===== config.mk =====
export PLATFORM = asap7
export DESIGN_NAME = keyboard_fifo
export DESIGN_NICKNAME = d
export VERILOG_FILES = /design/src/rtl/keyboard_fifo.sv
export SDC_FILE = /design/constraint.sdc
export NUM_CORES = 1
export LEC_CHECK = 0
export BUFFER_PORTS_ARGS = -buffer_cell BUFx2_ASAP7_75t_R
export CORE_UTILIZATION = 50
export CORNER = BC
export CTS_CLUSTER_DIAMETER = 20
export DETAILED_ROUTE_END_ITERATION = 12
export PLACE_DENSITY = 0.69
export SLEW_MARGIN = 5
export SYNTH_ARGS = -nofsm -noshare
export SYNTH_HDL_FRONTEND = slang
export SYNTH_SLANG_ARGS = --single-unit

===== constraint.sdc =====
# times in ps, capacitances in fF
create_clock -name clk -period 840 [get_ports clk]
set_clock_uncertainty 15 [all_clocks]
set_input_delay 84 -clock clk [delete_from_list [all_inputs] [get_ports clk]]
set_output_delay 84 -clock clk [all_outputs]
set_load 3 [all_outputs]

===== src/rtl/keyboard_fifo.sv =====
// PS/2 keyboard receiver with glitch filter, make/break/extended decode and event FIFO.
// Latency: event pushed the cycle after the stop-bit edge; out_valid rises one cycle later.
// Backpressure: out_ready low holds the head; a push into a full FIFO without a pop is dropped and flagged.
//
// Ports:
//   clk, rst_n            system clock, synchronous active-low reset
//   key_clk, key_data     raw PS/2 lines (asynchronous)
//   out_valid/out_ready   FIFO head handshake (first-word fall-through)
//   keycode, key_status   head scancode; {4'b0, parity_err, overflow, extended, is_break}
//   clr_err               clears sticky parity_err/overflow
// Optional feature: define KEYBOARD_PARITY_CHECK_EN to discard bad-parity bytes and flag them.

module keyboard_fifo #(
  parameter int DEPTH      = 16,
  parameter int FILTER_LEN = 8,
  parameter int TIMEOUT    = 5000
) (
  input  logic       clk,
  input  logic       rst_n,
  input  logic       key_clk,
  input  logic       key_data,
  output logic       out_valid,
  input  logic       out_ready,
  output logic [7:0] keycode,
  output logic [7:0] key_status,
  input  logic       clr_err
);

  localparam int AW = (DEPTH > 1) ? $clog2(DEPTH) : 1;
  localparam int FW = $clog2(FILTER_LEN + 1);
  localparam int TW = $clog2(TIMEOUT + 1);

  localparam logic [FW-1:0] FILT_LAST = FW'(FILTER_LEN - 1);
  localparam logic [TW-1:0] TMO_LAST  = TW'(TIMEOUT - 1);
  localparam logic [AW:0]   FULL_CNT  = (AW + 1)'(DEPTH);

  typedef enum logic [1:0] {IDLE, DATA, PARITY, STOP} rx_state_t;

  // Two-flop synchronizers; idle PS/2 lines are high, so reset to 1.
  logic kc_meta_q, kc_sync_q, kd_meta_q, kd_sync_q;

  always_ff @(posedge clk) begin
    if (!rst_n) begin
      kc_meta_q <= 1'b1;
      kc_sync_q <= 1'b1;
      kd_meta_q <= 1'b1;
      kd_sync_q <= 1'b1;
    end else begin
      kc_meta_q <= key_clk;
      kc_sync_q <= kc_meta_q;
      kd_meta_q <= key_data;
      kd_sync_q <= kd_meta_q;
    end
  end

  // Glitch filter: the filtered level flips on the FILTER_LEN-th consecutive
  // synchronized sample that disagrees with it.
  logic          filt_q;
  logic [FW-1:0] fcnt_q;
  logic          filt_flip;
  logic          fall;

  assign filt_flip = (kc_sync_q != filt_q) && (fcnt_q == FILT_LAST);
  assign fall      = filt_flip && filt_q;

  always_ff @(posedge clk) begin
    if (!rst_n) begin
      filt_q <= 1'b1;
      fcnt_q <= '0;
    end else if (kc_sync_q == filt_q) begin
      fcnt_q <= '0;
    end else if (filt_flip) begin
      filt_q <= kc_sync_q;
      fcnt_q <= '0;
    end else begin
      fcnt_q <= fcnt_q + FW'(1);
    end
  end

  // Receiver FSM
  rx_state_t     state_q, state_d;
  logic [2:0]    bitcnt_q;
  logic [7:0]    shift_q;
  logic [TW-1:0] tmo_q;
  logic          par_ok;
  logic          frame_ok;
  logic          perr_set;

`ifdef KEYBOARD_PARITY_CHECK_EN
  logic par_q;
  // Odd parity: data bits plus parity bit must contain an odd number of ones.
  assign par_ok = ^{shift_q, par_q};
`else
  assign par_ok = 1'b1;
`endif

  always_comb begin
    state_d  = state_q;
    frame_ok = 1'b0;
    perr_set = 1'b0;
    case (state_q)
      IDLE:   if (fall && !kd_sync_q) state_d = DATA;
      DATA:   if (fall && bitcnt_q == 3'd7) state_d = PARITY;
      PARITY: if (fall) state_d = STOP;
      STOP: begin
        if (fall) begin
          state_d = IDLE;
          // A bad stop bit drops the frame silently.
          if (kd_sync_q) begin
            frame_ok = par_ok;
            perr_set = !par_ok;
          end
        end
      end
      default: state_d = IDLE;
    endcase
    // Stalled partial frame: give up and wait for a fresh start bit.
    if (state_q != IDLE && !fall && tmo_q == TMO_LAST) state_d = IDLE;
  end

  always_ff @(posedge clk) begin
    if (!rst_n) begin
      state_q  <= IDLE;
      bitcnt_q <= '0;
      shift_q  <= '0;
      tmo_q    <= '0;
    end else begin
      state_q <= state_d;
      if (state_q == IDLE || fall) tmo_q <= '0;
      else if (tmo_q != TMO_LAST) tmo_q <= tmo_q + TW'(1);
      if (state_q == IDLE) bitcnt_q <= '0;
      if (state_q == DATA && fall) begin
        shift_q  <= {kd_sync_q, shift_q[7:1]};
        bitcnt_q <= bitcnt_q + 3'd1;
      end
    end
  end

`ifdef KEYBOARD_PARITY_CHECK_EN
  always_ff @(posedge clk) begin
    if (!rst_n) par_q <= 1'b0;
    else if (state_q == PARITY && fall) par_q <= kd_sync_q;
  end
`endif

  // Byte decode, one cycle after the stop edge
  logic       byte_vld_q;
  logic [7:0] byte_q;
  logic       brk_pend_q, ext_pend_q;
  logic       is_f0, is_e0, push;
  logic [9:0] push_dat;

  assign is_f0    = (byte_q == 8'hF0);
  assign is_e0    = (byte_q == 8'hE0);
  assign push     = byte_vld_q && !is_f0 && !is_e0;
  assign push_dat = {ext_pend_q, brk_pend_q, byte_q};

  always_ff @(posedge clk) begin
    if (!rst_n) begin
      byte_vld_q <= 1'b0;
      byte_q     <= '0;
      brk_pend_q <= 1'b0;
      ext_pend_q <= 1'b0;
    end else begin
      byte_vld_q <= frame_ok;
      if (frame_ok) byte_q <= shift_q;
      if (byte_vld_q) begin
        if (is_f0) brk_pend_q <= 1'b1;
        else if (is_e0) ext_pend_q <= 1'b1;
        else begin
          brk_pend_q <= 1'b0;
          ext_pend_q <= 1'b0;
        end
      end
    end
  end

  // Event FIFO, first-word fall-through
  logic [9:0]    mem_q [DEPTH];
  logic [AW-1:0] wr_ptr_q, rd_ptr_q;
  logic [AW:0]   cnt_q;
  logic          full, pop, wr_en, ovf_set;
  logic [9:0]    head;

  assign full      = (cnt_q == FULL_CNT);
  assign out_valid = (cnt_q != '0);
  assign pop       = out_valid && out_ready;
  // Full FIFO still accepts a push when the head leaves in the same cycle.
  assign wr_en     = push && (!full || pop);
  assign ovf_set   = push && full && !pop;
  assign head      = mem_q[rd_ptr_q];

  always_ff @(posedge clk) begin
    if (wr_en) mem_q[wr_ptr_q] <= push_dat;
  end

  always_ff @(posedge clk) begin
    if (!rst_n) begin
      wr_ptr_q <= '0;
      rd_ptr_q <= '0;
      cnt_q    <= '0;
    end else begin
      if (wr_en) wr_ptr_q <= wr_ptr_q + AW'(1);
      if (pop)   rd_ptr_q <= rd_ptr_q + AW'(1);
      case ({wr_en, pop})
        2'b10:   cnt_q <= cnt_q + (AW + 1)'(1);
        2'b01:   cnt_q <= cnt_q - (AW + 1)'(1);
        default: cnt_q <= cnt_q;
      endcase
    end
  end

  // Sticky error flags; a new error wins over a simultaneous clear.
  logic ovf_q;
  logic perr_bit;

  always_ff @(posedge clk) begin
    if (!rst_n) ovf_q <= 1'b0;
    else if (ovf_set) ovf_q <= 1'b1;
    else if (clr_err) ovf_q <= 1'b0;
  end

`ifdef KEYBOARD_PARITY_CHECK_EN
  logic perr_q;
  always_ff @(posedge clk) begin
    if (!rst_n) perr_q <= 1'b0;
    else if (perr_set) perr_q <= 1'b1;
    else if (clr_err) perr_q <= 1'b0;
  end
  assign perr_bit = perr_q;
`else
  logic unused_perr;
  assign unused_perr = perr_set;
  assign perr_bit    = 1'b0;
`endif

  assign keycode    = out_valid ? head[7:0] : 8'h00;
  assign key_status = {4'b0000, perr_bit, ovf_q, (out_valid ? head[9:8] : 2'b00)};

endmodule


Yosys cells after proc, flatten, opt, wreduce, memory -nomap -nowiden. Memory sizes are Yosys's and may differ from the RTL's. A register that Yosys moved wholly into a read port is not among the register bits. Cells that the tools add are included.

Register bits after elaboration: 60. RAM bits: 160. Input bits: 6. Output and inout bits: 17. Word-level logic and storage cells: 104. Memories: 1.

Memory list: mem_q (words 16, width 10, read ports 1, clocked after Yosys merged registers in 1, write ports 1, line 179) `logic [9:0] mem_q [DEPTH];`.

Add/sub/neg operators: 7. Eq/ne operators: 19. Muxes and demuxes: 22. Bitwise logic cells: 3. Reduce and logical (&&, ||, !) cells: 34.

Operator list (number): == test 8 bit, second input constant (2); adder 13 x 1 -> 13 bit, second input constant (1); == test 13 bit, second input constant (1); logical AND 1 bit (13); != test 13 bit, second input constant (1); adder 4 x 1 -> 4 bit, second input constant (3); two-way mux 1 bit (10); two-way mux 2 bit (5); != test 2 bit, second input constant (5); one-hot mux 5 bit (2 select lines) (1); two-way mux 4 bit (2); two-way mux 8 bit (1); one-hot mux 2 bit (4 select lines) (1); nonzero test 2 bit (4); == test 2 bit, second input constant (3); logical NOT 1 bit (6); two-way mux 3 bit (2); AND reduction 2 bit (3); adder 5 x 1 -> 5 bit, second input constant (1); == test 5 bit, second input constant (1); nonzero test 5 bit (1); subtractor 5 x 1 -> 5 bit, second input constant (1); == test 2 x 1 -> 1 bit, second input constant (2); == test 4 x 3 -> 1 bit, second input constant (1); other kinds (10) (14).

Depth between registers and ports, before layout. Gate-level depths: netlist of run 1.

Depth in word-level cells: 7. Gate-level depth with buffers: 12. Depth with buffers taken out: 11.

Least setup slack after synthesis of run 1. No wires, ideal clock.

Path type: input -> register. Start point: input out_ready. End point: register cnt_q[3]. Library setup time: 15.1 ps. Data arrival time: 277.3 ps. Required time: 809.9 ps. Path slack: 532.6 ps. Cell stages on the path: 11. Path buffers: 0. Cell sequence: INVx1 -> OR2x2 -> AO21x1 -> INVx1 -> FAx1 -> INVx1 -> FAx1 -> INVx1 -> AO211x2 -> AND4x1 -> AO21x1.

Longest elaborated chain between the ends: 5. Elaborated cells on any way between the ends: 7. Those cells by class: eq/ne (2); mux (1); reduce/logical (4).

Ends and longest elaborated chain: start: declaration (line 23) `input logic out_ready,`; logical AND 1 bit (*) (line 187) `assign pop = out_valid && out_ready;`; logical OR 1 bit (line 189) `assign wr_en = push && (!full || pop);`; logical AND 1 bit (line 189); == test 2 x 1 -> 1 bit / == test 2 bit (equally long branches) (line 205) `case ({wr_en, pop})`; one-hot mux 5 bit (2 select lines) / nonzero test 2 bit (equally long branches); end signal: assignment (line 206) `2'b10: cnt_q <= cnt_q + (AW + 1)'(1);`; end signal: assignment (line 207) `2'b01: cnt_q <= cnt_q - (AW + 1)'(1);`; end signal: assignment (line 208) `default: cnt_q <= cnt_q;`; end: declaration (line 181) `logic [AW:0] cnt_q;`.

Mark *: on every way between the ends. The rest lies on a longest branch, timed or not. A chain may end at the register's enable or synchronous reset.

==> results.cfg, run 1 <==
[sta]
fmax_ghz = 1.76
finalCriticalPeriod_ps = 569
rsz0062_at_grt = no
fin_crit_sh = 0.677
tns_ps = 0
hold_violations = 0
maxSlewHeadroom = 0.246
final-setup-viol-count = 0
worst_slew_pin_slew_ps = 241
drv_slew = 0

[grt]
gr-usage-all-layers = 0.100
overflow = 0
grt_pass1_vias = 9323
grt_pass1_wl_um = 4990
grt_max_degree = 83

[pwr]
ir_worst_vdd_mv = 1.68
p_leak_uw = 0.112
p_per_area_mw_per_mm2 = 6250
total_power_uw = 1000

[drt]
wirelength_um = 3280
drt_iter0_drc = 296
vias_per_cell = 8.02
drt-pass1-iter-count = 4
vias = 10600
ant_nets = 0
post-route-drc-count = 0
wl_per_cell_um = 2.48

[clock_tree]
clk_path_buf_depth = 3
cts_resized = 0
cts_buffers = 26
cts_tree = done
worst_skew_pair.late_latency_ps = 74
cts_sinks = 224
clk_pin_slew_ps = 12
clk_root_buffer_cell = BUFx4
cts_hold_buffers = 0
htreeDepth = 1
post-cts-setup-buffer-count = 0

[cells_and_area]
areaGrowthSynthToFinish_pct = 2.09
final_cell_mix = DFFHQNx1 (223), AND3x1 (128), INVx1 (127)
nets = 1182
multi_input_area_sq_um = 77.6
drive_gt1_frac = 0.253
fill_cells = 1573
final_common_cell = DFFHQNx1
register_area_sq_um = 65.3
n_antenna_cell = 0

[run_status]
status = finished clean

[synthesis]
yosys.cell_types.count = 39
synth_area_sq_um = 157
synth_seq_cells = 224
yosysSeqAreaShare = 0.416
ys.warnings.count = 1
avgSynthCellArea_sq_um = 0.128
synthesis.instances = 1223

[critical_path]
cp-start-kind = flip-flop
crit_arrival_ps = 470
end_kind = output port
cp_data_required_time_ps = 741
crit_fanout = 41
critPathKind = reg2out

[run]
max_cap_violations = 0

[floorplan]
start_util = 0.507
core_area_sq_um = 310
rows = 65
die_w_um = 19.7
dieHeight_um = 19.7
die-area_sq_um = 389
ios = 23

[placed_design]
port_buffers = 17
place_congestion = 0.558
dp_hpwl_um = 2060

[worst_hold_path]
hold_path_class = in2reg
-- per-layer routing --
layer	up-vias	routed length (um)	global-route usage
M1	4081	-	-
M2	5848	1350	0.254
M3	602	1550	0.195
M4	66	316	0.0206
M5	0	70	0.0186
M6	0	0	0
M7	-	0	0
-- synth_stat cells (all sizes together) --
cell    count  area [sq um]
OR5         6         0.714
OR2        12          1.14
OA211     102          11.9
NOR3        1         0.160
OAI22       1         0.146
AOI21      99          11.5
AND3      128          11.2
AO32        1         0.117
OR3        64          5.60
FA          2         0.408
DFFHQN    224          65.3
AND2       21          1.90
XNOR2       2         0.321
INV       130          5.73
BUF        99          8.38
AO21       77          6.74
NAND2     123          11.2
XOR2        4         0.642
NOR2       19          1.72
OAI21       7         0.816
AO221       1         0.146
TIELO       1        0.0437
AND5        8          1.63
AND4        5         0.510
OR4         6         0.612
AOI211      1         0.175
AO211       1         0.233
OA21       78          7.96
-- per-stage QoR --
| step | hold WS, ps | instance area, sq um | setup slack, ps | cells | util |
|---|---|---|---|---|---|
| final | 10.2 | 160 | 271 | 1321 | 0.517 |
| after global routing | 3.64 | 160 | 258 | 1321 | 0.517 |
| after CTS | 7.94 | 160 | 282 | 1321 | 0.517 |
| after detailed placement | 16.0 | 154 | 361 | 1276 | 0.497 |
| after global placement | 16.4 | 154 | 364 | 1276 | 0.497 |
| after floorplan | 15.4 | 157 | 533 | 1227 | - |
-- registers in the layout, indices dropped and copies added (netlist names), 2 cells and up, named ones only --
name,count
shift_q,8
mem_q,160
wr_ptr_q,4
tmo_q,13
bitcnt_q,3
byte_q,8
cnt_q,5
fcnt_q,4
state_q,2
rd_ptr_q,4
-- worst max-delay path, cell delays in order, from the launching register on --
cell      delay [ps]
DFFHQNx1         113
INVx1            118
OA211x2           69
OR3x1             21
OA211x2           26
OA21x2            17
BUFx2             17
-- kinds of logic after synthesis --
kind of cell / synth area share
buffers and inverters: 0.0899
other: 0.000279
flip-flops: 0.416
adder cells (fa/ha/maj): 0.00260
AND/OR/NAND/NOR: 0.232
XOR/XNOR: 0.00613
AO/OA/AOI/OAI: 0.253
-- report_power, final --
group | internal [uW] | switching (uW) | leakage, uW
combinational | 138 | 103 | 0.0739
clock | 180 | 145 | 0.00516
sequential | 412 | 23.5 | 0.0329
-- area by class of cell --
type | instances | share of cell area
Clock buffer | 44 | 0.0387
Tie cell | 5 | 0.00136
Multi-Input combinational cell | 769 | 0.484
Tap cell | 130 | 0.0236
Timing Repair Buffer | 18 | 0.00864
Sequential cell | 224 | 0.408
Inverter | 130 | 0.0357
Clock inverter | 1 | 0.000455
-- worst paths after layout --
check / from / to / slack (ps) / cells past startpoint
worst min register to register: kd_meta_q / kd_sync_q / 15 / 1
worst max register to register: byte_q[3] / cnt_q[3] / 480 / 11
worst max-delay path: flip-flop / keycode[3] / 271 / 6
worst min-delay path: key_data / kd_meta_q / 10 / 2
Power figures use the tool's default switching activity.
==> inputs of run 2 (changes only) <==
--- a/config.mk
+++ b/config.mk
@@ -5,12 +5,13 @@
 export SDC_FILE = /design/constraint.sdc
 export NUM_CORES = 1
 export LEC_CHECK = 0
+export ABC_AREA = 1
 export BUFFER_PORTS_ARGS = -buffer_cell BUFx2_ASAP7_75t_R
 export CORE_UTILIZATION = 50
 export CORNER = BC
 export CTS_CLUSTER_DIAMETER = 20
 export DETAILED_ROUTE_END_ITERATION = 12
-export PLACE_DENSITY = 0.69
+export PLACE_DENSITY = 0.72
 export SLEW_MARGIN = 5
 export SYNTH_ARGS = -nofsm -noshare
 export SYNTH_HDL_FRONTEND = slang
==> constraint.sdc (replaced) <==
# times in ps, capacitances in fF
create_clock -name clk -period 490 [get_ports clk]
set_clock_uncertainty 15 [all_clocks]
set_input_delay 49 -clock clk [delete_from_list [all_inputs] [get_ports clk]]
set_output_delay 49 -clock clk [all_outputs]
set_load 3 [all_outputs]
==> run 2 against run 1 <==
  * Cell count increased by 3.8%
  * Total power is 73% higher
  * First-iteration DRC count rose by 21%
  * Global-route usage decreased by 0.28 points
  * Clock power is 75% higher
  * Die area up 0.83%
  * Wire length shrank 4.4%
==> results.cfg, run 2 <==
[synthesis]
ys.warnings.count = 1
synthFlopType = DFFHQNx1
synthesis.instances = 1253
yosys-top-cells-area = DFFHQNx1 (41%), AO21x1 (18%), NAND2x1 (14%), OA21x2 (5.8%), BUFx2 (2.9%)
synth_common_cells = AO21x1 (331), NAND2x1 (260), DFFHQNx1 (224)
async_reset_ff_frac = 0
synth_area_sq_um = 158
yosysTopAreaCell = DFFHQNx1
yosysMostFrequentCell = AO21x1
synth_seq_cells = 224
avgSynthCellArea_sq_um = 0.126
yosys.area.top_type_share = 0.412
yosysSeqAreaShare = 0.412
yosys.cell_types.count = 36

[clock_tree]
cts_sinks = 224
clk_path_buf_depth = 3
cts_buffers = 27
cts_hold_buffers = 11
worst_skew_pair.late_latency_ps = 74
post-cts-setup-buffer-count = 0
cts_tree = done
clk_root_buffer_cell = BUFx4
cts_resized = 0
clk_pin_slew_ps = 13
htreeDepth = 1

[floorplan]
core_area_sq_um = 312
start_util = 0.508
rows = 65
dieHeight_um = 19.8
die-area_sq_um = 392
ios = 23
die_w_um = 19.8

[cells_and_area]
instances_no_fill = 1371
multi_input_area_sq_um = 81.1
register_area_sq_um = 65.3
n_antenna_cell = 0
drive_gt1_frac = 0.182
fill_cells = 1580
areaGrowthSynthToFinish_pct = 2.76
largest_reg_flops = 160
post-route-cell-area_sq_um = 163
nets = 1231
final_cell_mix = AO21x1 (331), NAND2x1 (260), DFFHQNx1 (223)
final_common_cell = AO21x1
largest_registers = mem_q x160, tmo_q x13
top_register = mem_q

[grt]
gr-usage-all-layers = 0.0975
grt_max_degree = 81
overflow = 0
grt_pass1_wl_um = 4900
grt_pass1_vias = 9244

[pwr]
ir_worst_vdd_mv = 4.27
p_leak_uw = 0.110
p_per_area_mw_per_mm2 = 10700

[critical_path]
path_cells = INVx2 > AO21x1 > AO21x1 > AO21x1 > AO21x1 > AOI21x1 > BUFx2
path_buf_inv = 2
cpMostUsedCell = AO21x1
critPathKind = reg2out
cp_slowest_cell = INVx2
cp_data_required_time_ps = 426
cp-start-kind = flip-flop
critPathTopFamily = compound AO/OA/AOI/OAI gates
crit_arrival_ps = 339
end_kind = output port
crit_fanout = 75
cpPeakStageDelay_ps = 53

[sta]
maxSlewHeadroom = 0.236
hold_violations = 0
finalCriticalPeriod_ps = 403
drv_slew = 0
whs_ps = 7.91
tns_ps = 0
fmax_ghz = 2.48
rsz0062_at_grt = no
worst_slew_pin_slew_ps = 244
final-setup-viol-count = 0
fin_crit_sh = 0.823

[drt]
ant_nets = 0
vias = 10400
post-route-drc-count = 0
vias_per_cell = 7.59
wl_per_cell_um = 2.29
drt-pass1-iter-count = 4
wirelength_um = 3140
drt_iter0_drc = 358

[run]
max_cap_violations = 0

[placed_design]
placed_cells = 1313
place_area_sq_um = 156
dp_hpwl_um = 2050
place_congestion = 0.574
port_buffers = 17

[worst_hold_path]
hold_path_class = in2reg

[run_status]
status = finished clean
-- run 2: kinds of logic (layout without fill, tap and decap cells) --
group                      Yosys count  count (layout)  synth area share
AOI/OAI and AO/OA                  489             489             0.291
and+or+nand+nor                    362             362             0.213
DFF                                224             224             0.412
buffers and inverters              170             154            0.0761
xor gates and xnor gates             5               5           0.00506
adders and majority gates            2               2           0.00258
other                                1               5          0.000276
-- run 2: layout make-up --
type / count / area share
clock buffer: 46 / 0.0397
clock inverter: 1 / 0.000448
inverter: 74 / 0.0210
multi-input combinational: 858 / 0.498
sequential: 224 / 0.401
tap: 130 / 0.0233
tie: 5 / 0.00134
timing repair buffer: 33 / 0.0152
-- run 2: power by group --
| part | switching (uW) | total, uW | leakage [uW] | internal [uW] |
|---|---|---|---|---|
| Clock | 248 | 570 | 0.00539 | 322 |
| Combinational | 259 | 443 | 0.0739 | 184 |
| Sequential | 11.9 | 723 | 0.0304 | 711 |
| Total | 519 | 1740 | 0.110 | 1220 |
-- run 2: per-stage QoR --
stage,total power [uW],worst slack [ps],utilization
CTS,1740,98.9,0.522
detailed placement,1190,172,0.499
global route,1780,77.9,0.522
finish,1740,86.7,0.522
floorplan,1120,217,-
global placement,1180,174,0.499
-- run 2: tightest hold or removal path, delay by kind of cell --
| family | cells | cell delay [ps] |
|---|---|---|
| simple gates | 1 | 10 |
| buf+inv | 2 | 48 |
-- run 2: final timing paths --
| check | from | to | slack, ps | cells after the start |
|---|---|---|---|---|
| setup / recovery | flip-flop | keycode[7] | 87 | 7 |
| hold / removal | rst_n | kc_sync_q | 8 | 3 |
| setup reg to reg | wr_ptr_q[0] | mem_q[6][8] | 169 | 6 |
| hold reg to reg | kd_meta_q | kd_sync_q | 15 | 1 |
-- run 2: routing by layer --
metal | part of all wire | routed length, um | GRT usage | vias up
M3 | 0.48 | 1510 | 0.193 | 554
M5 | 0.018 | 56 | 0.0149 | 0
M1 | - | - | - | 4080
M2 | 0.41 | 1280 | 0.248 | 5720
M7 | 0 | 0 | 0 | -
M4 | 0.094 | 294 | 0.0182 | 56
M6 | 0 | 0 | 0 | 0
==> inputs of run 3 (changes only) <==
--- a/config.mk
+++ b/config.mk
@@ -5,7 +5,7 @@
 export SDC_FILE = /design/constraint.sdc
 export NUM_CORES = 1
 export LEC_CHECK = 0
-export ABC_AREA = 1
+export ABC_AREA = 0
 export BUFFER_PORTS_ARGS = -buffer_cell BUFx2_ASAP7_75t_R
 export CORE_UTILIZATION = 50
 export CORNER = BC
==> constraint.sdc (replaced) <==
# times in ps, capacitances in fF
create_clock -name clk -period 370 [get_ports clk]
set_clock_uncertainty 15 [all_clocks]
set_input_delay 37 -clock clk [delete_from_list [all_inputs] [get_ports clk]]
set_output_delay 37 -clock clk [all_outputs]
set_load 3 [all_outputs]
==> run 3 against run 2 <==
  * The flow now finishes with violations (negative setup slack)
  * Die area shrank 0.83%
  * Critical path depth fell by 1
  * Total power increased by 39%
  * Setup slack worse by 89 ps
  * Global-route usage rose by 0.072 points
  * Sequential share of layout area is 0.54 points lower
  * Via count rose by 3.8%
  * First-iteration DRC count fell by 23%
  * Sequential power up 32%
  * Critical endpoint is now keycode[2]
  * Largest power group unchanged
==> results.cfg, run 3 (synthesized netlist as in run 1, its figures left out) <==
[critical_path]
ff2ff_setup_slack_ps = 59
crit_arrival_ps = 320
critPathKind = reg2out
end_kind = output port
cp-start-kind = flip-flop
worst_r2r_path_depth = 10
cp_data_required_time_ps = 318
crit_fanout = 52
r2r_start = cnt_q[4]
reg2reg_to = cnt_q[3]

[pwr]
ir_worst_vdd_mv = 3.93
p_leak_uw = 0.118
p_per_area_mw_per_mm2 = 14600
total_power_uw = 2410

[worst_hold_path]
hold_path_class = in2reg
holdPathEnd = kd_sync_q
hold_depth = 3
min_from = rst_n

[sta]
worst_slew_pin_slew_ps = 131
rsz0062_at_grt = no
final-setup-viol-count = 1
maxSlewHeadroom = 0.590
drv_slew = 0
setup_ws_ps = -2.48
fmax_ghz = 2.68
hold_violations = 0
finalCriticalPeriod_ps = 372
fin_crit_sh = 1.01
whs_ps = 8.39

[drt]
wirelength_um = 3200
vias_per_cell = 7.93
ant_nets = 0
wl_per_cell_um = 2.35
m4_length_um = 367
post-route-drc-count = 0
wl_m3_um = 1510
drt_iter0_drc = 274
vias = 10800
m2Wirelength_um = 1280
drt-pass1-iter-count = 4

[grt]
overflow = 0
grt_max_degree = 53
grt_pass1_wl_um = 4950
grt_pass1_vias = 9584
gr-usage-all-layers = 0.0982

[cells_and_area]
postLayoutCoreUtil = 0.533
final_common_cell = DFFHQNx1
top_register = mem_q
drive_gt1_frac = 0.278
largest_registers = mem_q x160, tmo_q x13
largest_reg_flops = 160
nets = 1221
areaGrowthSynthToFinish_pct = 5.16
n_antenna_cell = 0
instances_no_fill = 1363
final_cell_mix = DFFHQNx1 (223), AND3x1 (128), INVx1 (127)

[placed_design]
placed_cells = 1300
dp_hpwl_um = 2030
port_buffers = 17
place_congestion = 0.560

[clock_tree]
clk_root_buffer_cell = BUFx4
cts_resized = 0
post-cts-setup-buffer-count = 0
cts_hold_buffers = 14
cts_buffers = 27
cts_sinks = 224
htreeDepth = 1
clk_path_buf_depth = 3
cts_tree = done
clk_pin_slew_ps = 12
worst_skew_pair.late_latency_ps = 74

[floorplan]
ios = 23
core_area_sq_um = 310
start_util = 0.507
die_w_um = 19.7
dieHeight_um = 19.7
die-area_sq_um = 389
rows = 65

[run_status]
violations = negative setup slack
status = finished, violations left

[run]
max_cap_violations = 0
run 3: cell count changes in the layout (fill, tap and decap cells not counted), moves of 9 or more:
cell	before	now
OR2x2	2	11
OAI21x1	32	7
AOI21x1	24	99
OA211x2	10	102
INVx1	67	127
AND3x1	17	128
OA21x2	90	78
AO21x1	331	77
BUFx3	5	24
NOR2x1	35	18
NAND2x1	260	115
OR3x1	2	64
NOR2x2	10	1
run 3: layer usage:
metal / track usage / vias to the layer above / share of wire
M4: 0.0249 / 56 / 0.11
M5: 0.0138 / 0 / 0.015
M6: 0 / 0 / 0
M7: 0 / - / 0
M1: - / 4163 / -
M3: 0.191 / 566 / 0.47
M2: 0.247 / 6025 / 0.40
run 3: how the worst max path moves through the flow:
stage | slack (ps) | cells after the start | end
after floorplan | 73 | 12 | cnt_q[3]
after global placement | 62 | 10 | cnt_q[3]
after detailed placement | 57 | 10 | cnt_q[3]
after CTS | 21 | 6 | key_status[0]
after global routing | 7 | 6 | keycode[3]
final | -2 | 6 | keycode[2]
run 3: final cells by class:
class                   instances  area (sq um)
tie cells                       5         0.219
well taps                     130          3.79
fillers                      1595           145
flip-flops and latches        224          65.3
inverters                     130          5.73
clock inverters                 1        0.0729
repair buffers                 56          4.51
multi-input cells             769          77.6
clock buffers                  48          7.92
run 3: through the flow:
step / cell area [sq um] / setup WS, ps / TNS, ps
finish: 165 / -2.48 / -2.48
global route: 165 / 7.44 / 0
CTS: 165 / 20.9 / 0
detailed placement: 156 / 57.2 / 0
global placement: 156 / 62.0 / 0
floorplan: 157 / 73.4 / 0
run 3: worst max-delay path, cell delays in order, from the launching register on:
cell,delay (ps)
DFFHQNx3,56
BUFx6f,23
OA211x2,46
OR3x1,20
OA211x2,27
OA21x2,18
BUFx2,17
run 3: power by group:
part           leakage [uW]  internal, uW  switching, uW
clock network       0.00694           547            344
logic                0.0777           302            266
registers            0.0329           936           15.9
total                 0.118          1790            627
